Note: the PDK is modified. The flow below ran on ASAP7 with modified .lib files, in which the cells' delays, pin capacitances and power were randomly rescaled. The results are therefore not those of the original ASAP7. The other PDK files (.lef, .gds, wire RC) are unchanged.

$ cat src/rtl/muldiv_pkg.sv
// Shared encodings, FSM state type and constants for the iterative multiply/divide unit.
package muldiv_pkg;

  localparam logic [1:0] OP_MUL  = 2'd0;
  localparam logic [1:0] OP_MULU = 2'd1;
  localparam logic [1:0] OP_DIV  = 2'd2;
  localparam logic [1:0] OP_DIVU = 2'd3;

  localparam int          ITER_COUNT    = 32;
  localparam logic [31:0] DIV0_QUOTIENT = 32'hFFFF_FFFF;

  typedef enum logic [1:0] {
    IDLE  = 2'd0,
    BUSY  = 2'd1,
    FIXUP = 2'd2,
    DONE  = 2'd3
  } state_e;

  function automatic logic op_is_div(input logic [1:0] op);
    return (op == OP_DIV) || (op == OP_DIVU);
  endfunction

  function automatic logic op_is_signed(input logic [1:0] op);
    return (op == OP_MUL) || (op == OP_DIV);
  endfunction

endpackage

$ cat src/rtl/muldiv_if.sv
// Issue/writeback bundle between the issue logic (master) and the multiply/divide unit (slave).
interface muldiv_if #(
  parameter int WIDTH  = 32,
  parameter int ADDR_W = 5
);
  logic              start;
  logic [1:0]        op;
  logic [WIDTH-1:0]  opa;
  logic [WIDTH-1:0]  opb;
  logic [ADDR_W-1:0] dest;
  logic              flush;
  logic              busy;
  logic              done;
  logic              enc;
  logic [ADDR_W-1:0] addrc;
  logic [WIDTH-1:0]  datac;
  logic [WIDTH-1:0]  hi;

  modport master (
    output start, op, opa, opb, dest, flush,
    input  busy, done, enc, addrc, datac, hi
  );

  modport slave (
    input  start, op, opa, opb, dest, flush,
    output busy, done, enc, addrc, datac, hi
  );
endinterface

$ cat src/rtl/muldiv_signfix.sv
// Conditional two's-complement negation of a word pair: two independent words,
// or one double-width word when wide is set (sign taken from neg_hi).
module muldiv_signfix #(
  parameter int WIDTH = 32
) (
  input  logic [WIDTH-1:0] val_hi,
  input  logic [WIDTH-1:0] val_lo,
  input  logic             neg_hi,
  input  logic             neg_lo,
  input  logic             wide,
  output logic [WIDTH-1:0] res_hi,
  output logic [WIDTH-1:0] res_lo
);

  logic [2*WIDTH-1:0] full_neg;

  assign full_neg = -{val_hi, val_lo};

  always_comb begin
    if (wide) begin
      {res_hi, res_lo} = neg_hi ? full_neg : {val_hi, val_lo};
    end else begin
      res_hi = neg_hi ? -val_hi : val_hi;
      res_lo = neg_lo ? -val_lo : val_lo;
    end
  end

endmodule

$ cat src/rtl/muldiv_unit.sv
// Radix-2 iterative multiply/divide unit writing back through the register-file port.
// Optional build macro MULDIV_EARLY_OUT_EN: multiplies stop once the remaining multiplier bits are zero.
module muldiv_unit
  import muldiv_pkg::*;
#(
  parameter int WIDTH  = 32,
  parameter int ADDR_W = 5
) (
  input logic     clock,
  input logic     reset,
  muldiv_if.slave bus
);

  // state | meaning
  // IDLE  | waiting for start
  // BUSY  | one shift-add / restoring-subtract step per cycle
  // FIXUP | phase 0 sign-corrects acc, phase 1 stages the writeback
  // DONE  | done/enc pulse with results valid; start here issues back-to-back

  state_e             state, state_nx;
  logic               fix_ph;
  logic               is_div_q, neg_res, neg_rem;
  logic [ADDR_W-1:0]  dest_q;
  logic [5:0]         cnt;
  logic [2*WIDTH-1:0] acc, mcand;
  logic [WIDTH-1:0]   mult;
  logic               busy_q, done_q, enc_q;
  logic [ADDR_W-1:0]  addrc_q;
  logic [WIDTH-1:0]   datac_q, hi_q;

  logic               is_div_in, signed_in, div0_in, skip_busy, last_iter;
  logic               load_ops, load_out;
  logic [WIDTH-1:0]   mag_a, mag_b, fix_hi, fix_lo, rem_nx, quo_nx;
  logic [WIDTH:0]     div_shift, div_diff;

  assign is_div_in = op_is_div(bus.op);
  assign signed_in = op_is_signed(bus.op);
  assign div0_in   = is_div_in && (bus.opb == '0);

`ifdef MULDIV_EARLY_OUT_EN
  assign skip_busy = div0_in || (!is_div_in && (bus.opb == '0));
  assign last_iter = (cnt == 6'(ITER_COUNT - 1)) || (!is_div_q && (mult[WIDTH-1:1] == '0));
`else
  assign skip_busy = div0_in;
  assign last_iter = (cnt == 6'(ITER_COUNT - 1));
`endif

  muldiv_signfix #(.WIDTH(WIDTH)) u_entry (
    .val_hi (bus.opa),
    .val_lo (bus.opb),
    .neg_hi (signed_in && bus.opa[WIDTH-1]),
    .neg_lo (signed_in && bus.opb[WIDTH-1]),
    .wide   (1'b0),
    .res_hi (mag_a),
    .res_lo (mag_b)
  );

  muldiv_signfix #(.WIDTH(WIDTH)) u_fixup (
    .val_hi (acc[2*WIDTH-1:WIDTH]),
    .val_lo (acc[WIDTH-1:0]),
    .neg_hi (is_div_q ? neg_rem : neg_res),
    .neg_lo (neg_res),
    .wide   (!is_div_q),
    .res_hi (fix_hi),
    .res_lo (fix_lo)
  );

  // Restoring step: acc holds {remainder, dividend-shifting-into-quotient}
  assign div_shift = {acc[2*WIDTH-1:WIDTH], acc[WIDTH-1]};
  assign div_diff  = div_shift - {1'b0, mcand[WIDTH-1:0]};
  assign rem_nx    = div_diff[WIDTH] ? div_shift[WIDTH-1:0] : div_diff[WIDTH-1:0];
  assign quo_nx    = {acc[WIDTH-2:0], ~div_diff[WIDTH]};

  always_ff @(posedge clock or negedge reset) begin
    if (!reset) begin
      state  <= IDLE;
      fix_ph <= 1'b0;
    end else begin
      state  <= state_nx;
      fix_ph <= (state == FIXUP) && !fix_ph && !bus.flush;
    end
  end

  always_comb begin
    state_nx = state;
    case (state)
      IDLE:    if (bus.start) state_nx = skip_busy ? FIXUP : BUSY;
      BUSY:    if (last_iter) state_nx = FIXUP;
      FIXUP:   if (fix_ph) state_nx = DONE;
      DONE:    state_nx = bus.start ? (skip_busy ? FIXUP : BUSY) : IDLE;
      default: state_nx = IDLE;
    endcase
    if (bus.flush) state_nx = IDLE;
  end

  always_comb begin
    load_ops = bus.start && !bus.flush && ((state == IDLE) || (state == DONE));
    load_out = (state_nx == DONE);
  end

  always_ff @(posedge clock or negedge reset) begin
    if (!reset) begin
      is_div_q <= 1'b0;
      neg_res  <= 1'b0;
      neg_rem  <= 1'b0;
      dest_q   <= '0;
      cnt      <= '0;
      acc      <= '0;
      mcand    <= '0;
      mult     <= '0;
    end else if (load_ops) begin
      is_div_q <= is_div_in;
      neg_res  <= signed_in && !div0_in && (bus.opa[WIDTH-1] ^ bus.opb[WIDTH-1]);
      neg_rem  <= signed_in && is_div_in && !div0_in && bus.opa[WIDTH-1];
      dest_q   <= bus.dest;
      cnt      <= '0;
      mult     <= mag_b;
      mcand    <= {{WIDTH{1'b0}}, is_div_in ? mag_b : mag_a};
      if (div0_in)        acc <= {bus.opa, WIDTH'(DIV0_QUOTIENT)};
      else if (is_div_in) acc <= {{WIDTH{1'b0}}, mag_a};
      else                acc <= '0;
    end else if (!bus.flush) begin
      if (state == BUSY) begin
        cnt <= cnt + 6'd1;
        if (is_div_q) begin
          acc <= {rem_nx, quo_nx};
        end else begin
          if (mult[0]) acc <= acc + mcand;
          mcand <= mcand << 1;
          mult  <= mult >> 1;
        end
      end else if ((state == FIXUP) && !fix_ph) begin
        acc <= {fix_hi, fix_lo};
      end
    end
  end

  always_ff @(posedge clock or negedge reset) begin
    if (!reset) begin
      busy_q  <= 1'b0;
      done_q  <= 1'b0;
      enc_q   <= 1'b0;
      addrc_q <= '0;
      datac_q <= '0;
      hi_q    <= '0;
    end else begin
      busy_q <= (state_nx == BUSY) || (state_nx == FIXUP);
      done_q <= load_out;
      enc_q  <= load_out && (dest_q != '0);
      if (load_out) begin
        hi_q <= acc[2*WIDTH-1:WIDTH];
        if (dest_q != '0) begin
          addrc_q <= dest_q;
          datac_q <= acc[WIDTH-1:0];
        end
      end
    end
  end

  assign bus.busy  = busy_q;
  assign bus.done  = done_q;
  assign bus.enc   = enc_q;
  assign bus.addrc = addrc_q;
  assign bus.datac = datac_q;
  assign bus.hi    = hi_q;

endmodule

$ cat src/flat_wrapper.sv
// flat-port wrapper written by rule: the top's interface ports become plain ports
module muldiv_unit_flat import muldiv_pkg::*;
#(
  parameter int WIDTH  = 32,
  parameter int ADDR_W = 5
)
  (clock, reset, bus_start, bus_op, bus_opa, bus_opb, bus_dest, bus_flush, bus_busy, bus_done, bus_enc, bus_addrc, bus_datac, bus_hi);
  muldiv_if #(.WIDTH(WIDTH), .ADDR_W(ADDR_W)) bus_i ();
  input logic clock;
  input logic reset;
  input wire logic [$bits(bus_i.start)-1:0] bus_start;
  input wire logic [$bits(bus_i.op)-1:0] bus_op;
  input wire logic [$bits(bus_i.opa)-1:0] bus_opa;
  input wire logic [$bits(bus_i.opb)-1:0] bus_opb;
  input wire logic [$bits(bus_i.dest)-1:0] bus_dest;
  input wire logic [$bits(bus_i.flush)-1:0] bus_flush;
  output wire logic [$bits(bus_i.busy)-1:0] bus_busy;
  output wire logic [$bits(bus_i.done)-1:0] bus_done;
  output wire logic [$bits(bus_i.enc)-1:0] bus_enc;
  output wire logic [$bits(bus_i.addrc)-1:0] bus_addrc;
  output wire logic [$bits(bus_i.datac)-1:0] bus_datac;
  output wire logic [$bits(bus_i.hi)-1:0] bus_hi;
  assign bus_i.start = bus_start;
  assign bus_i.op = bus_op;
  assign bus_i.opa = bus_opa;
  assign bus_i.opb = bus_opb;
  assign bus_i.dest = bus_dest;
  assign bus_i.flush = bus_flush;
  assign bus_busy = bus_i.busy;
  assign bus_done = bus_i.done;
  assign bus_enc = bus_i.enc;
  assign bus_addrc = bus_i.addrc;
  assign bus_datac = bus_i.datac;
  assign bus_hi = bus_i.hi;
  muldiv_unit #(.WIDTH(WIDTH), .ADDR_W(ADDR_W)) u_core (.clock(clock), .reset(reset), .bus(bus_i));
endmodule
$ cat config.mk
export PLATFORM = asap7
export DESIGN_NAME = muldiv_unit_flat
export DESIGN_NICKNAME = d
export VERILOG_FILES = /design/src/rtl/muldiv_pkg.sv /design/src/rtl/muldiv_if.sv /design/src/rtl/muldiv_signfix.sv /design/src/rtl/muldiv_unit.sv /design/src/flat_wrapper.sv
export SDC_FILE = /design/constraint.sdc
export NUM_CORES = 1
export LEC_CHECK = 0
export BC_NLDM_LIB_FILES = /design/modified/asap7sc7p5t_AO_RVT_FF_nldm_211120.lib /design/modified/asap7sc7p5t_INVBUF_RVT_FF_nldm_220122.lib /design/modified/asap7sc7p5t_OA_RVT_FF_nldm_211120.lib /design/modified/asap7sc7p5t_SIMPLE_RVT_FF_nldm_211120.lib /design/modified/asap7sc7p5t_SEQ_RVT_FF_nldm_220123.lib
export CAP_MARGIN = 10
export CORE_MARGIN = 1
export CORE_UTILIZATION = 50
export CORNER = BC
export DETAILED_ROUTE_END_ITERATION = 7
export DONT_BUFFER_PORTS = 1
export PLACE_DENSITY = 0.71
export SYNTH_ARGS = -nofsm -noshare
export SYNTH_HDL_FRONTEND = slang
export SYNTH_SLANG_ARGS = --single-unit
$ cat constraint.sdc
# times in ps, capacitances in fF
create_clock -name clock -period 400 [get_ports clock]
set_input_delay 60 -clock clock [delete_from_list [all_inputs] [get_ports clock]]
set_output_delay 60 -clock clock [all_outputs]
set_load 10 [all_outputs]
$ cat asap7_excerpts/config.mk
# From asap7/config.mk (excerpt)
# A value set with ?= is a default, which the design's own settings replace.
export DONT_USE_CELLS          = *x1p*_ASAP7* *xp*_ASAP7*
export DONT_USE_CELLS          += SDF* ICG*
export MIN_ROUTING_LAYER       ?= M2
export MIN_CLK_ROUTING_LAYER   ?= M4
export MAX_ROUTING_LAYER       ?= M7
$ cat asap7_excerpts/tech.lef
# From asap7/lef/asap7_tech_1x_201209.lef (excerpt)
LAYER M1
  TYPE ROUTING ;
  DIRECTION VERTICAL ;
  PITCH 0.036 ;
  WIDTH 0.018 ;
END M1
LAYER M2
  TYPE ROUTING ;
  DIRECTION HORIZONTAL ;
  WIDTH 0.018 ;
  PITCH 0.045 0.036 ;
END M2
LAYER M3
  TYPE ROUTING ;
  DIRECTION VERTICAL ;
  PITCH 0.036 ;
  WIDTH 0.018 ;
END M3
LAYER M4
  TYPE ROUTING ;
  DIRECTION HORIZONTAL ;
  PITCH 0.048 ;
  WIDTH 0.024 ;
END M4
LAYER M5
  TYPE ROUTING ;
  DIRECTION VERTICAL ;
  PITCH 0.048 ;
  WIDTH 0.024 ;
END M5
LAYER M6
  TYPE ROUTING ;
  DIRECTION HORIZONTAL ;
  PITCH 0.064 ;
  WIDTH 0.032 ;
END M6
LAYER M7
  TYPE ROUTING ;
  DIRECTION VERTICAL ;
  PITCH 0.064 ;
  WIDTH 0.032 ;
  TYPE ROUTING ;
  DIRECTION VERTICAL ;
END M7
# From asap7/lef/asap7sc7p5t_28_R_1x_220121a.lef (excerpt)
SITE asap7sc7p5t
  CLASS CORE ;
  SIZE 0.054 BY 0.270 ;
END asap7sc7p5t
$ cat asap7_excerpts/setRC.tcl
# From asap7/setRC.tcl (excerpt)
# kohm/um and fF/um, for estimates until the routed wires are extracted.
set_layer_rc -layer M2 -resistance 4.62311E-02 -capacitance 1.84542E-01
set_layer_rc -layer M3 -resistance 3.63251E-02 -capacitance 1.53955E-01
set_layer_rc -layer M4 -resistance 2.03083E-02 -capacitance 1.89434E-01
set_layer_rc -layer M5 -resistance 1.93005E-02 -capacitance 1.71593E-01
set_layer_rc -layer M6 -resistance 1.18619E-02 -capacitance 1.76146E-01
set_layer_rc -layer M7 -resistance 1.25311E-02 -capacitance 1.47030E-01
set_wire_rc -signal -resistance 3.23151E-02 -capacitance 1.73323E-01
set_wire_rc -clock -resistance 5.13971E-02 -capacitance 1.44549E-01
$ cat asap7_excerpts/modified/cells.lib
/* modified .lib: these are not the original PDK's values */
/* An excerpt, not the whole library; the values are the modified ones that the flow read. It holds,
   for a selection of cell families, the type with the most total area after synthesis of the first
   run. Some cells of the worst setup path after layout of the first run are included. Delay tables
   are given for some arcs of that path, cut to the rows and columns near its slews and loads. Of an
   arc's conditions, only those that set its delay on the path are kept. Further tables are
   examples, with their first few index points only. Units and nominal conditions, the same in each
   file, are given once. Everything else is left out. */
/* /design/modified/asap7sc7p5t_AO_RVT_FF_nldm_211120.lib (modified) */
library (asap7sc7p5t_AO_RVT_FF_nldm_211120) {
  delay_model : table_lookup;
  capacitive_load_unit (1,ff);
  leakage_power_unit : "1pW";
  time_unit : "1ps";
  voltage_unit : "1V";
  nom_voltage : 0.77;
  lu_table_template (delay_template_7x7_x1) {
    variable_1 : input_net_transition;
    variable_2 : total_output_net_capacitance;
  }
  cell (AO21x1_ASAP7_75t_R) {
    area : 0.08748;
    leakage_power () {
      value : 155.009;
    }
    pin (Y) {
      direction : output;
      function : "(A1 * A2) + (B)";
      max_capacitance : 46.08;
    }
    pin (A1) {
      direction : input;
      capacitance : 0.632408;
      rise_capacitance : 0.632408;
      fall_capacitance : 0.623829;
    }
    pin (A2) {
      direction : input;
      capacitance : 0.646856;
      rise_capacitance : 0.646856;
      fall_capacitance : 0.646681;
    }
    pin (B) {
      direction : input;
      capacitance : 0.647152;
      rise_capacitance : 0.639354;
      fall_capacitance : 0.647152;
    }
  }
  cell (AO21x2_ASAP7_75t_R) {
    area : 0.10206;
    pin (Y) {
      direction : output;
      function : "(A1 * A2) + (B)";
      max_capacitance : 92.16;
      timing () {
        related_pin : "A2";
        timing_sense : positive_unate;
        timing_type : combinational;
        cell_rise (delay_template_7x7_x1) {
          index_1 ("20, 40");
          index_2 ("1.44, 2.88");
          values ( \
            "23.5888, 26.6887", \
            "28.2179, 31.3675" \
          );
        }
      }
    }
    pin (A1) {
      direction : input;
      capacitance : 0.632028;
      rise_capacitance : 0.632028;
      fall_capacitance : 0.625165;
    }
    pin (A2) {
      direction : input;
      capacitance : 0.648269;
      rise_capacitance : 0.648192;
      fall_capacitance : 0.648269;
    }
    pin (B) {
      direction : input;
      capacitance : 0.648527;
      rise_capacitance : 0.641188;
      fall_capacitance : 0.648527;
    }
  }
}
/* /design/modified/asap7sc7p5t_INVBUF_RVT_FF_nldm_220122.lib (modified) */
library (asap7sc7p5t_INVBUF_RVT_FF_nldm_211120) {
  lu_table_template (delay_template_7x7_x1) {
    variable_1 : input_net_transition;
    variable_2 : total_output_net_capacitance;
  }
  cell (BUFx2_ASAP7_75t_R) {
    area : 0.0729;
    leakage_power () {
      value : 163.52;
    }
    pin (Y) {
      direction : output;
      function : "A";
      max_capacitance : 92.16;
      timing () {
        related_pin : "A";
        timing_sense : positive_unate;
        timing_type : combinational;
        cell_rise (delay_template_7x7_x1) {
          index_1 ("5, 10, 20");
          index_2 ("1.44, 2.88");
          values ( \
            "12.9613, 15.2973", \
            "14.5188, 16.8487", \
            "17.2788, 19.5942" \
          );
        }
      }
    }
    pin (A) {
      direction : input;
      capacitance : 0.536649;
      rise_capacitance : 0.536649;
      fall_capacitance : 0.536337;
    }
  }
  cell (INVx1_ASAP7_75t_R) {
    area : 0.04374;
    leakage_power () {
      value : 43.7057;
    }
    pin (Y) {
      direction : output;
      function : "!A";
      max_capacitance : 46.08;
      timing () {
        related_pin : "A";
        timing_sense : negative_unate;
        timing_type : combinational;
        cell_rise (delay_template_7x7_x1) {
          index_1 ("5, 10");
          index_2 ("0.72, 1.44, 2.88");
          values ( \
            "3.7066, 5.11599, 7.87579", \
            "4.76141, 6.31614, 9.0635" \
          );
        }
      }
    }
    pin (A) {
      direction : input;
      capacitance : 0.881994;
      rise_capacitance : 0.881945;
      fall_capacitance : 0.881994;
    }
  }
}
/* /design/modified/asap7sc7p5t_OA_RVT_FF_nldm_211120.lib (modified) */
library (asap7sc7p5t_OA_RVT_FF_nldm_211120) {
  lu_table_template (delay_template_7x7_x1) {
    variable_1 : input_net_transition;
    variable_2 : total_output_net_capacitance;
  }
  power_lut_template (power_template_7x7_x1) {
    variable_1 : input_transition_time;
    variable_2 : total_output_net_capacitance;
  }
  cell (OA211x2_ASAP7_75t_R) {
    area : 0.11664;
    pin (Y) {
      direction : output;
      function : "(A1 * B * C) + (A2 * B * C)";
      max_capacitance : 92.16;
      timing () {
        related_pin : "B";
        timing_sense : positive_unate;
        timing_type : combinational;
        when : "(A1 * A2 * C)";
        cell_fall (delay_template_7x7_x1) {
          index_1 ("10, 20, 40");
          index_2 ("1.44, 2.88");
          values ( \
            "18.4651, 20.4205", \
            "20.5919, 22.5501", \
            "25.3248, 27.261" \
          );
        }
      }
    }
    pin (A1) {
      direction : input;
      capacitance : 0.692692;
      rise_capacitance : 0.686898;
      fall_capacitance : 0.692692;
    }
    pin (A2) {
      direction : input;
      capacitance : 0.730136;
      rise_capacitance : 0.729686;
      fall_capacitance : 0.730136;
    }
    pin (B) {
      direction : input;
      capacitance : 0.559382;
      rise_capacitance : 0.559382;
      fall_capacitance : 0.550772;
    }
    pin (C) {
      direction : input;
      capacitance : 0.572494;
      rise_capacitance : 0.572494;
      fall_capacitance : 0.562102;
    }
  }
  cell (OA21x2_ASAP7_75t_R) {
    area : 0.10206;
    leakage_power () {
      value : 253.361;
    }
    pin (Y) {
      direction : output;
      function : "(A1 * B) + (A2 * B)";
      max_capacitance : 92.16;
      internal_power () {
        related_pin : "B";
        when : "(!A1 * A2)";
        rise_power (power_template_7x7_x1) {
          index_1 ("5, 10");
          index_2 ("1.44, 2.88, 5.76");
          values ( \
            "0.19899, 0.208199, 0.218461", \
            "0.193583, 0.202181, 0.212988" \
          );
        }
      }
    }
    pin (A1) {
      direction : input;
      capacitance : 0.791497;
      rise_capacitance : 0.780954;
      fall_capacitance : 0.791497;
    }
    pin (A2) {
      direction : input;
      capacitance : 0.830067;
      rise_capacitance : 0.830067;
      fall_capacitance : 0.829979;
    }
    pin (B) {
      direction : input;
      capacitance : 0.814491;
      rise_capacitance : 0.814491;
      fall_capacitance : 0.805443;
    }
  }
}
/* /design/modified/asap7sc7p5t_SIMPLE_RVT_FF_nldm_211120.lib (modified) */
library (asap7sc7p5t_SIMPLE_RVT_FF_nldm_250407) {
  lu_table_template (delay_template_7x7) {
    variable_1 : input_net_transition;
    variable_2 : total_output_net_capacitance;
  }
  power_lut_template (power_template_7x7) {
    variable_1 : input_transition_time;
    variable_2 : total_output_net_capacitance;
  }
  cell (AND2x2_ASAP7_75t_R) {
    area : 0.08748;
    cell_leakage_power : 159.018;
    leakage_power () {
      value : 159.018;
    }
    pin (Y) {
      direction : output;
      function : "(A * B)";
      max_capacitance : 92.16;
    }
    pin (A) {
      direction : input;
      capacitance : 0.480698;
      rise_capacitance : 0.480698;
      fall_capacitance : 0.471101;
    }
    pin (B) {
      direction : input;
      capacitance : 0.490459;
      rise_capacitance : 0.489718;
      fall_capacitance : 0.490459;
    }
  }
  cell (AND2x4_ASAP7_75t_R) {
    area : 0.1458;
    pin (Y) {
      direction : output;
      function : "(A * B)";
      max_capacitance : 184.32;
      timing () {
        related_pin : "A";
        timing_sense : positive_unate;
        timing_type : combinational;
        cell_rise (delay_template_7x7) {
          index_1 ("10, 20");
          index_2 ("5.76, 11.52, 23.04");
          values ( \
            "22.7463, 28.3121, 38.5385", \
            "24.9603, 30.5663, 40.7974" \
          );
        }
      }
    }
    pin (A) {
      direction : input;
      capacitance : 0.959047;
      rise_capacitance : 0.959047;
      fall_capacitance : 0.939828;
    }
    pin (B) {
      direction : input;
      capacitance : 0.924205;
      rise_capacitance : 0.922564;
      fall_capacitance : 0.924205;
    }
  }
  cell (AND5x2_ASAP7_75t_R) {
    area : 0.2916;
    pin (Y) {
      direction : output;
      function : "(A * B * C * D * E)";
      max_capacitance : 368.64;
      timing () {
        related_pin : "D";
        timing_sense : positive_unate;
        timing_type : combinational;
        cell_rise (delay_template_7x7) {
          index_1 ("10, 20, 40");
          index_2 ("5.76, 11.52");
          values ( \
            "47.3694, 59.0712", \
            "49.4224, 61.1278", \
            "52.5354, 64.3155" \
          );
        }
      }
    }
    pin (A) {
      direction : input;
      capacitance : 0.923635;
      rise_capacitance : 0.920788;
      fall_capacitance : 0.923635;
    }
    pin (B) {
      direction : input;
      capacitance : 0.88281;
      rise_capacitance : 0.88281;
      fall_capacitance : 0.856451;
    }
    pin (C) {
      direction : input;
      capacitance : 0.909831;
      rise_capacitance : 0.909831;
      fall_capacitance : 0.883243;
    }
    pin (D) {
      direction : input;
      capacitance : 0.881526;
      rise_capacitance : 0.881526;
      fall_capacitance : 0.851913;
    }
    pin (E) {
      direction : input;
      capacitance : 0.871564;
      rise_capacitance : 0.871564;
      fall_capacitance : 0.841918;
    }
  }
  cell (MAJx2_ASAP7_75t_R) {
    area : 0.13122;
    cell_leakage_power : 250.204;
    leakage_power () {
      value : 250.204;
    }
    pin (Y) {
      direction : output;
      function : "(A * B) + (A * C) + (B * C)";
      max_capacitance : 92.16;
      timing () {
        related_pin : "A";
        timing_sense : positive_unate;
        timing_type : combinational;
        cell_rise (delay_template_7x7) {
          index_1 ("5, 10");
          index_2 ("1.44, 2.88, 5.76");
          values ( \
            "18.2529, 21.0769, 25.9079", \
            "19.8393, 22.6589, 27.4781" \
          );
        }
      }
    }
    pin (A) {
      direction : input;
      capacitance : 0.765703;
      rise_capacitance : 0.765703;
      fall_capacitance : 0.765348;
    }
    pin (B) {
      direction : input;
      capacitance : 1.45081;
      rise_capacitance : 1.43799;
      fall_capacitance : 1.45081;
    }
    pin (C) {
      direction : input;
      capacitance : 1.24939;
      rise_capacitance : 1.24643;
      fall_capacitance : 1.24939;
    }
  }
  cell (NAND2x1_ASAP7_75t_R) {
    area : 0.08748;
    cell_leakage_power : 116.836;
    leakage_power () {
      value : 116.836;
    }
    pin (Y) {
      direction : output;
      function : "(!A) + (!B)";
      max_capacitance : 46.08;
      timing () {
        related_pin : "A";
        timing_sense : negative_unate;
        timing_type : combinational;
        cell_rise (delay_template_7x7) {
          index_1 ("5, 10");
          index_2 ("0.72, 1.44");
          values ( \
            "5.19581, 6.53732", \
            "6.29397, 7.64349" \
          );
        }
      }
    }
    pin (A) {
      direction : input;
      capacitance : 0.949502;
      rise_capacitance : 0.949502;
      fall_capacitance : 0.919873;
    }
    pin (B) {
      direction : input;
      capacitance : 0.950884;
      rise_capacitance : 0.949467;
      fall_capacitance : 0.950884;
    }
  }
  cell (NOR2x1_ASAP7_75t_R) {
    area : 0.08748;
    cell_leakage_power : 82.1125;
    leakage_power () {
      value : 82.1125;
    }
    pin (Y) {
      direction : output;
      function : "(!A * !B)";
      max_capacitance : 46.08;
      timing () {
        related_pin : "A";
        timing_sense : negative_unate;
        timing_type : combinational;
        cell_rise (delay_template_7x7) {
          index_1 ("5, 10");
          index_2 ("0.72, 1.44, 2.88");
          values ( \
            "6.93307, 8.86336, 12.6387", \
            "8.1784, 10.1703, 13.9646" \
          );
        }
      }
    }
    pin (A) {
      direction : input;
      capacitance : 1.35091;
      rise_capacitance : 1.30541;
      fall_capacitance : 1.35091;
    }
    pin (B) {
      direction : input;
      capacitance : 1.3692;
      rise_capacitance : 1.3692;
      fall_capacitance : 1.36677;
    }
  }
  cell (OR2x2_ASAP7_75t_R) {
    area : 0.08748;
    cell_leakage_power : 152.723;
    leakage_power () {
      value : 152.723;
    }
    pin (Y) {
      direction : output;
      function : "(A) + (B)";
      max_capacitance : 92.16;
      timing () {
        related_pin : "A";
        timing_sense : positive_unate;
        timing_type : combinational;
        cell_rise (delay_template_7x7) {
          index_1 ("5, 10, 20");
          index_2 ("1.44, 2.88");
          values ( \
            "9.71292, 11.3145", \
            "10.7742, 12.3716", \
            "12.7744, 14.3718" \
          );
        }
      }
    }
    pin (A) {
      direction : input;
      capacitance : 0.665978;
      rise_capacitance : 0.651353;
      fall_capacitance : 0.665978;
    }
    pin (B) {
      direction : input;
      capacitance : 0.663569;
      rise_capacitance : 0.663569;
      fall_capacitance : 0.662906;
    }
  }
  cell (TIEHIx1_ASAP7_75t_R) {
    area : 0.04374;
    cell_leakage_power : 1.15025;
    leakage_power () {
      value : 1.15025;
    }
    pin (H) {
      direction : output;
      function : "1";
    }
  }
  cell (XNOR2x2_ASAP7_75t_R) {
    area : 0.16038;
    cell_leakage_power : 285.575;
    leakage_power () {
      value : 285.575;
    }
    pin (Y) {
      direction : output;
      function : "(A * B) + (!A * !B)";
      max_capacitance : 92.16;
      timing () {
        related_pin : "B";
        timing_sense : negative_unate;
        timing_type : combinational;
        when : "!A";
        cell_fall (delay_template_7x7) {
          index_1 ("10, 20");
          index_2 ("1.44, 2.88, 5.76");
          values ( \
            "20.0929, 22.1128, 25.4281", \
            "21.5829, 23.6038, 26.9266" \
          );
        }
      }
      internal_power () {
        related_pin : "B";
        rise_power (power_template_7x7) {
          index_1 ("5, 10");
          index_2 ("1.44, 2.88");
          values ( \
            "1.46064, 1.48369", \
            "1.44668, 1.46835" \
          );
        }
      }
    }
    pin (A) {
      direction : input;
      capacitance : 1.33116;
      rise_capacitance : 1.32327;
      fall_capacitance : 1.33116;
    }
    pin (B) {
      direction : input;
      capacitance : 1.24764;
      rise_capacitance : 1.24764;
      fall_capacitance : 1.12941;
    }
  }
}
/* /design/modified/asap7sc7p5t_SEQ_RVT_FF_nldm_220123.lib (modified) */
library (asap7sc7p5t_SEQ_RVT_FF_nldm_220123) {
  lu_table_template (delay_template_7x7) {
    variable_1 : input_net_transition;
    variable_2 : total_output_net_capacitance;
  }
  power_lut_template (passive_power_template_7x1) {
    variable_1 : input_transition_time;
  }
  cell (DFFASRHQNx1_ASAP7_75t_R) {
    area : 0.37908;
    leakage_power () {
      value : 371.808;
    }
    pin (QN) {
      direction : output;
      function : "IQN";
      max_capacitance : 46.08;
      timing () {
        related_pin : "CLK";
        timing_sense : non_unate;
        timing_type : rising_edge;
        cell_rise (delay_template_7x7) {
          index_1 ("5, 10, 20");
          index_2 ("1.44, 2.88");
          values ( \
            "33.5949, 38.4335", \
            "34.8608, 39.7017", \
            "37.1086, 41.9491" \
          );
        }
      }
    }
    pin (CLK) {
      direction : input;
      capacitance : 0.623908;
      rise_capacitance : 0.623908;
      fall_capacitance : 0.623668;
      internal_power () {
        when : "(!D * !RESETN * !SETN * !QN)";
        rise_power (passive_power_template_7x1) {
          index_1 ("5, 10");
          values ( \
            "0.377985, 0.372516" \
          );
        }
      }
    }
    pin (D) {
      direction : input;
      capacitance : 0.773052;
      rise_capacitance : 0.773052;
      fall_capacitance : 0.769434;
    }
    pin (RESETN) {
      direction : input;
      capacitance : 0.995607;
      rise_capacitance : 0.995607;
      fall_capacitance : 0.992376;
    }
    pin (SETN) {
      direction : input;
      capacitance : 1.44393;
      rise_capacitance : 1.44102;
      fall_capacitance : 1.44393;
    }
    ff (IQN,IQNN) {
      clear : "!SETN";
      clocked_on : "CLK";
      next_state : "!D";
      preset : "!RESETN";
    }
  }
}
# results with the modified .lib
==> After elaboration in Yosys (flattened, before gate mapping) <==
Cells that the tools add are included.
{ "word_totals": {"output_inout_bits": 72, "word_cells": 109, "input_bits": 75, "ff_bits": 249} }
{ "op_classes": {"addsub": 8, "eq_ne": 13, "reduce_logical": 33, "muxes": 36, "n_bitwise": 2} }
{ "ops": {"columns": ["cell", "count"], "rows": [
  ["64-bit 2-to-1 mux", 12],
  ["32-bit 2-to-1 mux", 13],
  ["32-bit negator", 4],
  ["64-bit adder", 1],
  ["64-bit negator", 1],
  ["33-bit by 32-bit subtractor with 33-bit output", 1],
  ["32-bit logical NOT", 1],
  ["6-bit 2-to-1 mux", 3],
  ["1-bit logical AND", 13],
  ["2-bit equality test (second input constant)", 6],
  ["2-bit 2-to-1 mux", 6],
  ["2-bit case mux with 4 select lines", 1],
  ["6-bit by 1-bit adder with 6-bit output (second input constant)", 1],
  ["6-bit by 5-bit equality test with 1-bit output (second input constant)", 1],
  ["3-bit nonzero test", 2],
  ["5-bit AND reduction", 1],
  ["5-bit nonzero test", 1],
  ["2-bit by 1-bit equality test with 1-bit output (second input constant)", 2],
  ["2-bit logical NOT", 2],
  ["1-bit logical OR", 4],
  ["4-bit by 1-bit != test with 1-bit output (second input constant)", 1],
  ["4-bit != test (second input constant)", 1],
  ["2-bit AND reduction", 2],
  ["4-bit AND reduction", 1],
  ["9 further kinds", 11]
]} }

==> Logic depth before layout (Yosys ltp) <==
Gate-level depths: netlist of the first run.
{ "logic_depth": {"depth_word": 9, "depth_mapped": 15, "mapped_depth_nobuf": 13} }

==> By module <==
A second synthesis of the first run with hierarchy kept.
{ "unflattened": {"cells_unflattened": 3130, "hier_area_um2": 392.275} }
{ "modules_own_cells": {"columns": ["module", "cells_per_inst", "seq_area_each_um2", "area_each_um2", "instances"], "rows": [
  ["muldiv_unit", 2610, 94.391, 332.701, 1],
  ["muldiv_signfix", 260, 0.000, 29.787, 2]
]} }

==> Least setup slack after synthesis of the first run <==
OpenSTA, ideal clock, no wires.
{ "synth_path": {"path_kind": "register to register", "from": "register u_core.acc[3]", "to": "register u_core.acc[53]", "required_time_ps": 394.8, "slack_ps": 8.7, "arrival_ps": 386.0, "path_stages_with_launch": 13, "cell_sequence": "DFFASRHQNx1 BUFx6f AND5x2 AND5x2 AND4x2 AO21x2 AND2x4 AND4x2 AND3x1 XNOR2x2 AO21x1 OA211x2 AO221x2"} }
{ "synth_between": {"elab_chain_cells": 7} }
{ "synth_rtl": {"columns": ["element", "line_no", "rtl"], "rows": [
  ["from (decl)", "muldiv_unit.sv:25", "logic [2*WIDTH-1:0] acc, mcand;"],
  ["from (signal assigned)", "muldiv_unit.sv:119", "if (div0_in) acc <= {bus.opa, WIDTH'(DIV0_QUOTIENT)};"],
  ["from (signal assigned)", "muldiv_unit.sv:120", "else if (is_div_in) acc <= {{WIDTH{1'b0}}, mag_a};"],
  ["from (signal assigned)", "muldiv_unit.sv:126", "acc <= {rem_nx, quo_nx};"],
  ["64-bit negator", "muldiv_signfix.sv:17", "assign full_neg = -{val_hi, val_lo};"],
  ["64-bit 2-to-1 mux", "muldiv_signfix.sv:21", "{res_hi, res_lo} = neg_hi ? full_neg : {val_hi, val_lo};"],
  ["32-bit 2-to-1 mux", "muldiv_signfix.sv:20", "if (wide) begin"],
  ["64-bit 2-to-1 mux", "muldiv_unit.sv:132", "end else if ((state == FIXUP) && !fix_ph) begin"],
  ["64-bit 2-to-1 mux *", "muldiv_unit.sv:123", "if (state == BUSY) begin"],
  ["64-bit 2-to-1 mux *", "muldiv_unit.sv:122", "end else if (!bus.flush) begin"],
  ["64-bit 2-to-1 mux *", "muldiv_unit.sv:111", "end else if (load_ops) begin"]
]} }
Mark *: on every way between the ends. The rest lies on a longest branch, timed or not. The select of a mux whose other input is x is not followed.
A chain may end at the register's enable or synchronous reset.

==> Final worst setup path of the first run <==
Same ends and word-level chain as after synthesis.

==> The excerpt's cells in the synthesized netlist of the first run <==
{ "synth_cells_by_type": {"columns": ["cell_type", "count", "total_area_um2"], "rows": [
  ["DFFASRHQNx1", 249, 94.391],
  ["XNOR2x2", 225, 36.086],
  ["OA21x2", 235, 23.984],
  ["NAND2x1", 243, 21.258],
  ["AO21x1", 227, 19.858],
  ["BUFx2", 216, 15.746],
  ["AND2x2", 173, 15.134],
  ["OA211x2", 111, 12.947],
  ["INVx1", 218, 9.535],
  ["MAJx2", 63, 8.267],
  ["OR2x2", 88, 7.698],
  ["NOR2x1", 61, 5.336],
  ["AND5x2", 2, 0.583],
  ["AO21x2", 2, 0.204],
  ["AND2x4", 1, 0.146],
  ["TIEHIx1", 1, 0.044],
  ["types not in the excerpt (33)", 753, 95.382],
  ["total", 2868, 366.600]
]} }

==> Cell delays on the worst setup path of the routed design of the first run <==
Loads are pin plus wire capacitance. Wire resistance can move a delay away from a plain table lookup.
{ "layout_path_start": {"path_kind": "register to register", "launch_clk_at_ps": 70.1} }
{ "layout_path_arcs": {"columns": ["cell_type", "arc", "edge_in_out", "wire_delay_in_ps", "input_transition_ps", "fanout", "output_load_fF", "cell_delay_ps", "t_out_ps"], "rows": [
  ["DFFASRHQNx1", "CLK->QN", "rise->rise", 0.0, 13.5, 2, 1.65, 36.3, 106.4],
  ["AND5x2", "D->Y", "rise->rise", 0.1, 16.4, 4, 4.25, 45.5, 152.0],
  ["AND5x2", "D->Y", "rise->rise", 0.4, 26.3, 2, 1.57, 41.8, 194.3],
  ["AND4x2", "C->Y", "rise->rise", 0.1, 16.0, 5, 5.54, 45.3, 239.8],
  ["AO21x2", "A2->Y", "rise->rise", 2.0, 34.4, 2, 2.50, 29.0, 270.8],
  ["AND2x4", "A->Y", "rise->rise", 0.5, 15.3, 7, 7.19, 24.9, 296.2],
  ["AND4x2", "B->Y", "rise->rise", 1.4, 21.2, 4, 3.25, 41.5, 339.1],
  ["AND3x1", "C->Y", "rise->rise", 0.2, 23.1, 1, 1.30, 27.6, 366.9],
  ["XNOR2x2", "B->Y", "rise->fall", 0.1, 16.7, 1, 0.85, 20.2, 387.2],
  ["AO21x1", "A2->Y", "fall->fall", 0.1, 5.6, 1, 0.61, 16.4, 403.7],
  ["OA211x2", "B->Y", "fall->fall", 0.0, 10.5, 1, 0.61, 17.4, 421.2],
  ["AO221x2", "B2->Y", "fall->fall", 0.0, 6.3, 1, 0.87, 28.7, 449.9]
]} }
{ "layout_capture": {"arrival_ps": 450.0, "required_time_ps": 463.6, "slack_ps": 13.6} }

# results with the modified .lib
==> results.md, run 1 <==
- Initial Utilization: 50.8%
- All-Layer GR Usage: between 10% and 20%
- # rows: 99
- Final Setup Violations: 0
- H-tree depth: 1
- Core outline area: 722 sq um
- Nets: 3108
- IO Count: roughly 150
- Power density over the cells: around 32000 mW/mm^2
- Synth warn: 1
- Maxcap violations: 0
- Chip width: between 20 and 30 um
- First-pass GRT wire length: 14900 um
- Arrival time at the worst endpoint: roughly 450 ps
- Crit path launch type: flip-flop
- Wire per inst: approximately 3.1 um
- Worst skew pair latency: 72 ps
- Leak Pwr: ~430 nW
- Mapped cell area: 367 sq um
- WS Path Type: reg2reg
- Final Cycle Share: 96.6%
- Clk buf depth: 3
- R2R depth: 11
- I/O Buffers: 0
- Sink Count: 249
- Max Fclk: 2.59 GHz
- Largest area contributor in the netlist: DFFASRHQNx1
- CTS tree: done
- TritonCTS buffer count: 18
- Fin. max-slew vios: 0
- Largest net degree at the start of global routing: 174
- Antenna Nets Post-Route: 0
- Seq/Total Area, Yosys: 25.7%
- Antenna diodes: 0
- Hold endpoint: u_core.bus.addrc[2]
- Synth-to-Final Area Change: 5.42%
- M2 usage: 31.7%
- Hold Crit Class: in2reg
- Clk root buf: BUFx8
- Hold_sp: bus_flush
- Yosys top cell area share: around a quarter
- GRT M4 Usage: 4.92%
- Final hold vios: 0
- Drt drc: 0
- Top cells by area, synth: DFFASRHQNx1 26%, XNOR2x2 9.8%, OA21x2 6.5%
- Final hold slack: 3.62 ps
- GPL Wtd Cong: 0.659
- Maximum VDD drop: 0.00998 V
- Reg-to-reg slack, setup: 14 ps
- Distinct cell type count after synthesis: 49
- Vias in the first global route: 24800
- Ys async rst share: 100%
- RSZ-0062 raised after global routing: no
- Most common cell in the netlist: DFFASRHQNx1
- Post-Syn Area per Cell: approximately 0.13 sq um
- Vias per cell: roughly 8.8
- DPL Wire Length: 8010 um
- Placed cell area: 377 sq um
- Hold buffer count at CTS: 14
- GR peak layer: M2
- Synthesized flop and latch total: around 250
- Setup Buffers After CTS: 0
- Status: finished, final reports clean
- Cells on Worst Hold Path: 2
- Most used DFF post-synth: DFFASRHQNx1
- Mapped Cells: about 2900
- Worst Clk Skew: 8.55 ps
- Final min period: 386 ps
- Slew HR: between 10% and 20%
- Worst slew pin tran: between 200 and 300 ps
- Required time of the critical path: 464 ps
- Design area: 386 sq um
- Reg2Reg Capture Point: u_core.acc[53]
- Drt first pass iters: 4
- Worst reg2reg startpoint: u_core.acc[3]
- Clock slew at reported path FFs: around 14 ps
- Top post-synthesis cells by count: 249 x DFFASRHQNx1, 243 x NAND2x1, 235 x OA21x2
- Pwr Total: 12.4 mW
- Die height: 29.1 um
- Drt first-iter violations: between 700 and 800
- Share of layout cells above drive strength 1: approximately two fifths
- CP endpoint kind: flip-flop
- CP max FO: 7
- Die area: 845 sq um
- Routed WL: 10300 um
- GRT overflow: 0
- Grt M3 use: between 20% and 30%
- Setup TNS: 0 ps
- Via Count: 29000
## final cells by class
| class | count | area (sq um) |
|---|---|---|
| Fill cell | 3739 | 335 |
| Multi-Input combinational cell | 2161 | 245 |
| Sequential cell | 249 | 94.4 |
| Timing Repair Buffer | 134 | 13.0 |
| Tie cell | 249 | 10.9 |
| Inverter | 218 | 9.54 |
| Tap cell | 248 | 7.23 |
| Clock buffer | 23 | 6.30 |
| Clock inverter | 7 | 0.525 |
## power by group
part | internal, mW | switching [mW] | leakage [nW]
sequential | 1.62 | 0.581 | 57.4
clock | 0.667 | 0.422 | 12.3
combinational | 4.82 | 4.25 | 364
total | 7.11 | 5.26 | 433
## worst max-delay path: stages, from the launching register on
cell and delay (ps):
DFFASRHQNx1 36, AND5x2 45, AND5x2 42, AND4x2 45, AO21x2 29, AND2x4 25
AND4x2 41, AND3x1 28, XNOR2x2 20, AO21x1 16, OA211x2 17, AO221x2 29
## state kept, by name, indices dropped and copies added (netlist names)
signal	count
u_core.bus.datac	32
u_core.bus.hi	32
u_core.bus.busy	1
u_core.neg_res	1
u_core.mcand	64
u_core.neg_rem	1
u_core.bus.addrc	5
u_core.fix_ph	1
u_core.bus.enc	1
u_core.bus.done	1
u_core.mult	32
u_core.cnt	6
u_core.is_div_q	1
u_core.acc	64
u_core.dest_q	5
u_core.state	2
## cells by family (layout without fill, tap and decap cells)
kind of cell,count (synthesis),count (layout),share of synthesized area [%]
and+or+nand+nor,846,846,21.0
adders and majority gates,65,65,2.37
other,1,249,0.0119
buffers and inverters,457,382,7.56
AOI/OAI and AO/OA,931,931,29.3
DFF,249,249,25.7
xor gates and xnor gates,319,319,14.0
## per-stage QoR
| stage | std cells | setup WS [ps] | utilization, % |
|---|---|---|---|
| 2_1_floorplan | 3116 | 8.73 | - |
| 3_5_place_dp | 3239 | 20.9 | 52.3 |
| 3_3_place_gp | 3239 | 23.7 | 52.3 |
| 6_report | 3289 | 13.6 | 53.6 |
| 4_1_cts | 3283 | 12.8 | 53.4 |
| 5_1_grt | 3289 | 5.90 | 53.6 |
## layout by cell type, fill, tap and decap left out, types with 59 or more instances in the layout
cell and count:
TIEHIx1 249, NOR2x1 59, MAJx2 63, AOI21x1 77
OR3x1 71, OA21x2 235, AND2x2 173, BUFx3 106
XNOR2x2 225, XOR2x2 93, AND3x1 93, DFFASRHQNx1 249
OR2x2 88, NAND2x1 243, OA211x2 111, INVx1 218
AO21x1 227
## routing by layer
metal  wire length (um)  vias to the layer above
M1                    -                    10100
M2                 3370                    16100
M3                 4950                     2509
M4                 1590                      304
M5                  412                        4
M6                    1                        2
M7                    6                        -
## worst max path at each step
stage	depth (start not counted)	slack, ps	start	endpoint
floorplan	12	9	u_core.acc[3]	u_core.acc[53]
global placement	11	24	u_core.acc[3]	u_core.acc[53]
detailed placement	11	21	u_core.acc[3]	u_core.acc[53]
CTS	11	13	u_core.acc[3]	u_core.acc[53]
global route	11	6	u_core.acc[3]	u_core.acc[53]
finish	11	14	u_core.acc[3]	u_core.acc[53]
Note: power is estimated with default switching activity, not from simulation.
==> run 2, diff against run 1 <==
--- a/config.mk
+++ b/config.mk
@@ -5,6 +5,7 @@
 export SDC_FILE = /design/constraint.sdc
 export NUM_CORES = 1
 export LEC_CHECK = 0
+export ABC_CLOCK_PERIOD_IN_PS = 370
 export BC_NLDM_LIB_FILES = /design/modified/asap7sc7p5t_AO_RVT_FF_nldm_211120.lib /design/modified/asap7sc7p5t_INVBUF_RVT_FF_nldm_220122.lib /design/modified/asap7sc7p5t_OA_RVT_FF_nldm_211120.lib /design/modified/asap7sc7p5t_SIMPLE_RVT_FF_nldm_211120.lib /design/modified/asap7sc7p5t_SEQ_RVT_FF_nldm_220123.lib
 export CAP_MARGIN = 10
 export CORE_MARGIN = 1
@@ -12,7 +13,7 @@
 export CORNER = BC
 export DETAILED_ROUTE_END_ITERATION = 7
 export DONT_BUFFER_PORTS = 1
-export PLACE_DENSITY = 0.71
+export PLACE_DENSITY = 0.69
 export SYNTH_ARGS = -nofsm -noshare
 export SYNTH_HDL_FRONTEND = slang
 export SYNTH_SLANG_ARGS = --single-unit
==> constraint.sdc (replaced) <==
# times in ps, capacitances in fF
create_clock -name clock -period 370 [get_ports clock]
set_input_delay 55.5 -clock clock [delete_from_list [all_inputs] [get_ports clock]]
set_output_delay 55.5 -clock clock [all_outputs]
set_load 10 [all_outputs]
# results with the modified .lib
==> results.md, run 2 (synthesis gave the netlist of run 1 again) <==
- Post-route setup slack: 8.65 ps
- Final hold vios: 0
- CP Cell Sequence: AND5x1 -> AND4x1 -> AND4x2 -> AO21x2 -> AND2x4 -> AND5x1 -> AND3x1 -> XNOR2x2 -> OA21x2 -> OA21x2 -> AO222x2
- Worst slew pin tran: 317 ps
- Reg area: approximately 94 sq um
- Drt drc: 0
- Antenna Nets Post-Route: 0
- Wire per inst: around 3.2 um
- Vias per cell: 8.80
- GRT overflow: 0
- Nets: ~3200
- Setup Buffers After CTS: 0
- I/O Buffers: 0
- Design area: just under 400 sq um
- Clk buf depth: 3
- Crit path launch type: flip-flop
- IO Count: 147
- RSZ-0062 raised after global routing: no
- Routed WL: 10700 um
- Critical path buffers and inverters: 0
- Final Setup Violations: 0
- Clk root buf: BUFx8
- Synth-to-Final Area Change: 6.76%
- Final Cycle Share: 97.7%
- Die height: 29.1 um
- Maximum VDD drop: 0.0143 V
- H-tree depth: 1
- # rows: 99
- Fin. max-slew vios: 0
- Initial Utilization: 50.8%
- Drt first pass iters: 6
- Sink Count: 249
- Drt first-iter violations: 819
- CP max stage cell: AND5x1
- Crit path largest cell delay: 45 ps
- First-pass GRT wire length: 15400 um
- GPL Wtd Cong: between 0.6 and 0.7
- CP top delay family: simple AND/OR/NAND/NOR gates
- Arrival time at the worst endpoint: 425 ps
- Clock slew at reported path FFs: 15 ps
- Pre-CTS WS: around 15 ps
- Leak Pwr: 441 nW
- Placed cell area: about 380 sq um
- Regs by FF count: u_core.acc: 64 flops, u_core.mcand: 64 flops
- CP endpoint kind: flip-flop
- Hold Crit Class: in2reg
- Largest net degree at the start of global routing: 194
- Chip width: 29.1 um
- All-Layer GR Usage: 14.5%
- Max Fclk: 2.77 GHz
- Worst Clk Skew: 7.95 ps
- Power density over the cells: 34700 mW/mm^2
- Status: finished, final reports clean
- Final min period: 361 ps
- Core outline area: 722 sq um
- Slew HR: 0.927%
- Required time of the critical path: 434 ps
- TritonCTS buffer count: 18
- Via Count: 29500
- Antenna diodes: 0
- CP max FO: 4
- CTS tree: done
- Die area: 845 sq um
- Worst skew pair latency: 72 ps
- DPL Wire Length: between 8000 and 9000 um
- Maxcap violations: 0
- WS Path Type: reg2reg
- Filler cells: 3829
- Vias in the first global route: 25300
- Multi-input logic area: ~240 sq um
- Share of layout cells above drive strength 1: 41.9%
- Most frequent cells in the layout: 249 x DFFASRHQNx1, 249 x TIEHIx1, 243 x NAND2x1
-- run 2: cell types whose count changed in the layout (fill, tap and decap cells not counted) --
cell | before | now
AND4x1 | 56 | 55
BUFx12 | 2 | 0
INVx5 | 0 | 3
INVx4 | 3 | 2
BUFx3 | 106 | 152
INVx3 | 2 | 3
BUFx16f | 17 | 18
BUFx6f | 9 | 14
BUFx2 | 17 | 25
BUFx24 | 2 | 1
AND4x2 | 3 | 4
BUFx8 | 4 | 3
-- run 2: final cells by class --
class / count / area share [%]
multi-input cells: 2161 / 62.5
flip-flops and latches: 249 / 24.1
repair buffers: 192 / 4.62
tie cells: 249 / 2.78
inverters: 218 / 2.44
well taps: 248 / 1.85
clock buffers: 21 / 1.49
clock inverters: 10 / 0.209
-- run 2: worst paths after layout --
| path | startpoint | end | slack [ps] | cells past startpoint |
|---|---|---|---|---|
| setup / recovery | u_core.acc[22] | u_core.acc[63] | 9 | 11 |
| hold / removal | bus_opa[30] | u_core.mcand[31] | 2 | 4 |
| setup reg to reg | u_core.acc[22] | u_core.acc[63] | 9 | 11 |
| hold reg to reg | u_core.mult[17] | u_core.mult[17] | 33 | 1 |
| max in group asynchronous | reset | u_core.cnt[0] | 223 | 3 |
| min in group asynchronous | reset | u_core.acc[25] | 9 | 2 |
-- run 2: per-stage QoR --
step / setup TNS [ps] / instances / hold WS (ps) / power [mW] / utilization [%]
3_3_place_gp: 0 / 3290 / 32.6 / 12.2 / 53.0
2_1_floorplan: -28.8 / 3116 / 31.2 / 11.2 / -
6_report: 0 / 3348 / 2.19 / 13.6 / 54.2
5_1_grt: 0 / 3348 / 0.389 / 13.8 / 54.2
4_1_cts: 0 / 3342 / 0.890 / 13.4 / 54.1
3_5_place_dp: 0 / 3290 / 32.5 / 12.3 / 53.0
-- run 2: repair_timing --
item / CTS / global route
hold buffers: 21 / 4
resized for setup: 0 / 0
hold endpoints to repair: 77 / 4
-- run 2: power by group --
group          switching (mW)  internal [mW]
clock                   0.476          0.677
combinational            4.76           5.35
sequential              0.546           1.76
total                    5.78           7.78
-- run 2: layer usage --
metal / up-vias / GRT usage [%] / wire [um]
M5: 6 / 3.18 / 387
M6: 2 / 0 / 1
M1: 10200 / - / -
M3: 2527 / 29.6 / 5200
M7: - / 0 / 0
M2: 16500 / 32.6 / 3500
M4: 260 / 5.24 / 1640
-- run 2: worst reg2reg max path, stage delays in order (launching register included) --
cell and delay [ps]:
DFFASRHQNx1 35, AND5x1 42, AND4x1 40, AND4x2 42, AO21x2 26, AND2x4 22
AND5x1 45, AND3x1 29, XNOR2x2 21, OA21x2 11, OA21x2 8, AO222x2 36
==> run 3, diff against run 2 <==
--- a/config.mk
+++ b/config.mk
@@ -7,13 +7,13 @@
 export LEC_CHECK = 0
 export ABC_CLOCK_PERIOD_IN_PS = 370
 export BC_NLDM_LIB_FILES = /design/modified/asap7sc7p5t_AO_RVT_FF_nldm_211120.lib /design/modified/asap7sc7p5t_INVBUF_RVT_FF_nldm_220122.lib /design/modified/asap7sc7p5t_OA_RVT_FF_nldm_211120.lib /design/modified/asap7sc7p5t_SIMPLE_RVT_FF_nldm_211120.lib /design/modified/asap7sc7p5t_SEQ_RVT_FF_nldm_220123.lib
+export BUFFER_PORTS_ARGS = -buffer_cell BUFx2_ASAP7_75t_R
 export CAP_MARGIN = 10
 export CORE_MARGIN = 1
 export CORE_UTILIZATION = 50
 export CORNER = BC
 export DETAILED_ROUTE_END_ITERATION = 7
-export DONT_BUFFER_PORTS = 1
-export PLACE_DENSITY = 0.69
+export PLACE_DENSITY = 0.7
 export SYNTH_ARGS = -nofsm -noshare
 export SYNTH_HDL_FRONTEND = slang
 export SYNTH_SLANG_ARGS = --single-unit
# results with the modified .lib
==> results.md, run 3 (synthesis gave the netlist of run 1 again) <==
- Pwr Total: 13.7 mW
- Power density over the cells: 34200 mW/mm^2
- Fin. max-slew vios: 0
- Hold Crit Class: in2reg
- Die height: a little under 30 um
- Sink Count: ~250
- Max Fclk: 2.73 GHz
- Required time of the critical path: 434 ps
- Leak Pwr: around 450 nW
- Layout Cells excl Fill: 3485
- Wire per inst: 3.08 um
- IO Count: 147
- Slew HR: 42.0%
- Clock slew at reported path FFs: 15 ps
- Post-route setup slack: between 4 and 5 ps
- Antenna Nets Post-Route: 0
- Nets: 3302
- All-Layer GR Usage: 14.5%
- Cells after DPL: 3443
- GPL Wtd Cong: 0.682
- Drt drc: 0
- Initial Utilization: 50.8%
- Worst slew pin tran: ~190 ps
- Drt first-iter violations: 860
- Drt first pass iters: 5
- Reg-to-reg slack, setup: 4 ps
- Clk buf depth: 3
- Vias in the first global route: 25800
- M4 wire length: 1550 um
- Antenna diodes: 0
- Final hold vios: 0
- Origin of the worst setup path: u_core.acc[17]
- Largest net degree at the start of global routing: 69
- I/O Buffers: 146
- Final Setup Violations: 0
- # rows: 99
- CP max FO: 5
- Arrival time at the worst endpoint: 430 ps
- Vias per cell: 8.64
- CTS tree: done
- Worst skew pair latency: 71 ps
- Synth-to-Final Area Change: 9.43%
- Regs by FF count: u_core.acc: 64 flops, u_core.mcand: 64 flops
- Most frequent cells in the layout: 249 x DFFASRHQNx1, 249 x TIEHIx1, 243 x NAND2x1
- Filler cells: 3870
- DR WL M3: a little over 5000 um
- Die area: 845 sq um
- Routed WL: 10700 um
- Maxcap violations: 0
- Top sig layer: M7
- Maximum VDD drop: 0.0134 V
- H-tree depth: 1
- Worst setup path endpoint: u_core.acc[53]
- Worst reg2reg startpoint: u_core.acc[17]
- CP endpoint kind: flip-flop
- R2R depth: 11
- Final min period: 366 ps
- Routed M2 length: 3540 um
- Setup TNS: 0 ps
- Share of layout cells above drive strength 1: between 40% and 50%
- Core outline area: 722 sq um
- Worst Clk Skew: 7.93 ps
- Crit path launch type: flip-flop
- Fin util: between 50 and 60%
- Via Count: 30100
- GRT overflow: 0
- Status: finished, final reports clean
- Clk root buf: BUFx8
- DPL Wire Length: 8420 um
- First-pass GRT wire length: 15500 um
- Chip width: 29.1 um
- Pre-CTS WS: about 7 ps
- Final Cycle Share: between 90% and 100%
- TritonCTS buffer count: 18
- Reg2Reg Capture Point: u_core.acc[53]
- WS Path Type: reg2reg
run 3: area by class of cell:
class / instances / area [sq um] / share of cell area, %
well taps: 248 / 7.23 / 1.80
clock buffers: 22 / 6.07 / 1.51
repair buffers: 328 / 27.5 / 6.84
inverters: 218 / 9.54 / 2.38
tie cells: 249 / 10.9 / 2.71
flip-flops and latches: 249 / 94.4 / 23.5
multi-input cells: 2161 / 245 / 61.0
clock inverters: 10 / 0.787 / 0.196
run 3: worst min path at each step:
stage	from	to	depth (start not counted)
after CTS	bus_op[0]	u_core.neg_res	4
after global placement	u_core.mult[17]	u_core.mult[17]	1
after floorplan	u_core.mult[17]	u_core.mult[17]	1
final	bus_op[0]	u_core.neg_res	4
after detailed placement	u_core.bus.addrc[2]	u_core.bus.addrc[2]	1
after global routing	bus_op[0]	u_core.neg_res	4
run 3: timing repair:
action / 4_1_cts / 5_1_grt
setup buffers: 0 / 2
resized for setup: 1 / 1
hold buffers: 8 / 0
gates cloned: 0 / 0
pin swaps: 0 / 4
setup endpoints to repair: 1 / 4
endpoints found under the hold margin: 9 / 0
run 3: worst max-delay path, stage by stage (launching register included):
cell         delay (ps)
DFFASRHQNx1          36
AND5x1               40
AND4x2               41
AND4x2               41
AO21x2               25
AND2x4               23
AND4x2               38
AND3x1               28
XNOR2x2              20
AO21x1               17
OA211x2              18
AO221x2              29
run 3: stage by stage:
step / hold WS [ps] / instance area, sq um
after floorplan: 31.2 / 377
after global placement: 32.3 / 393
after detailed placement: 32.4 / 393
after CTS: 8.71 / 401
after global routing: 10.6 / 401
final: 12.0 / 401
run 3: metal layers:
metal  global-route usage (%)  vias to the layer above
M2                       32.8                    16800
M5                       3.65                       15
M4                       4.67                      293
M3                       29.5                     2562
M6                          0                        3
M7                     0.0784                        -
M1                          -                    10500
run 3: power by group:
part	internal [mW]	switching, mW	total, mW
registers	1.75	0.551	2.30
logic	5.43	4.81	10.2
clock network	0.702	0.472	1.17
total	7.89	5.83	13.7
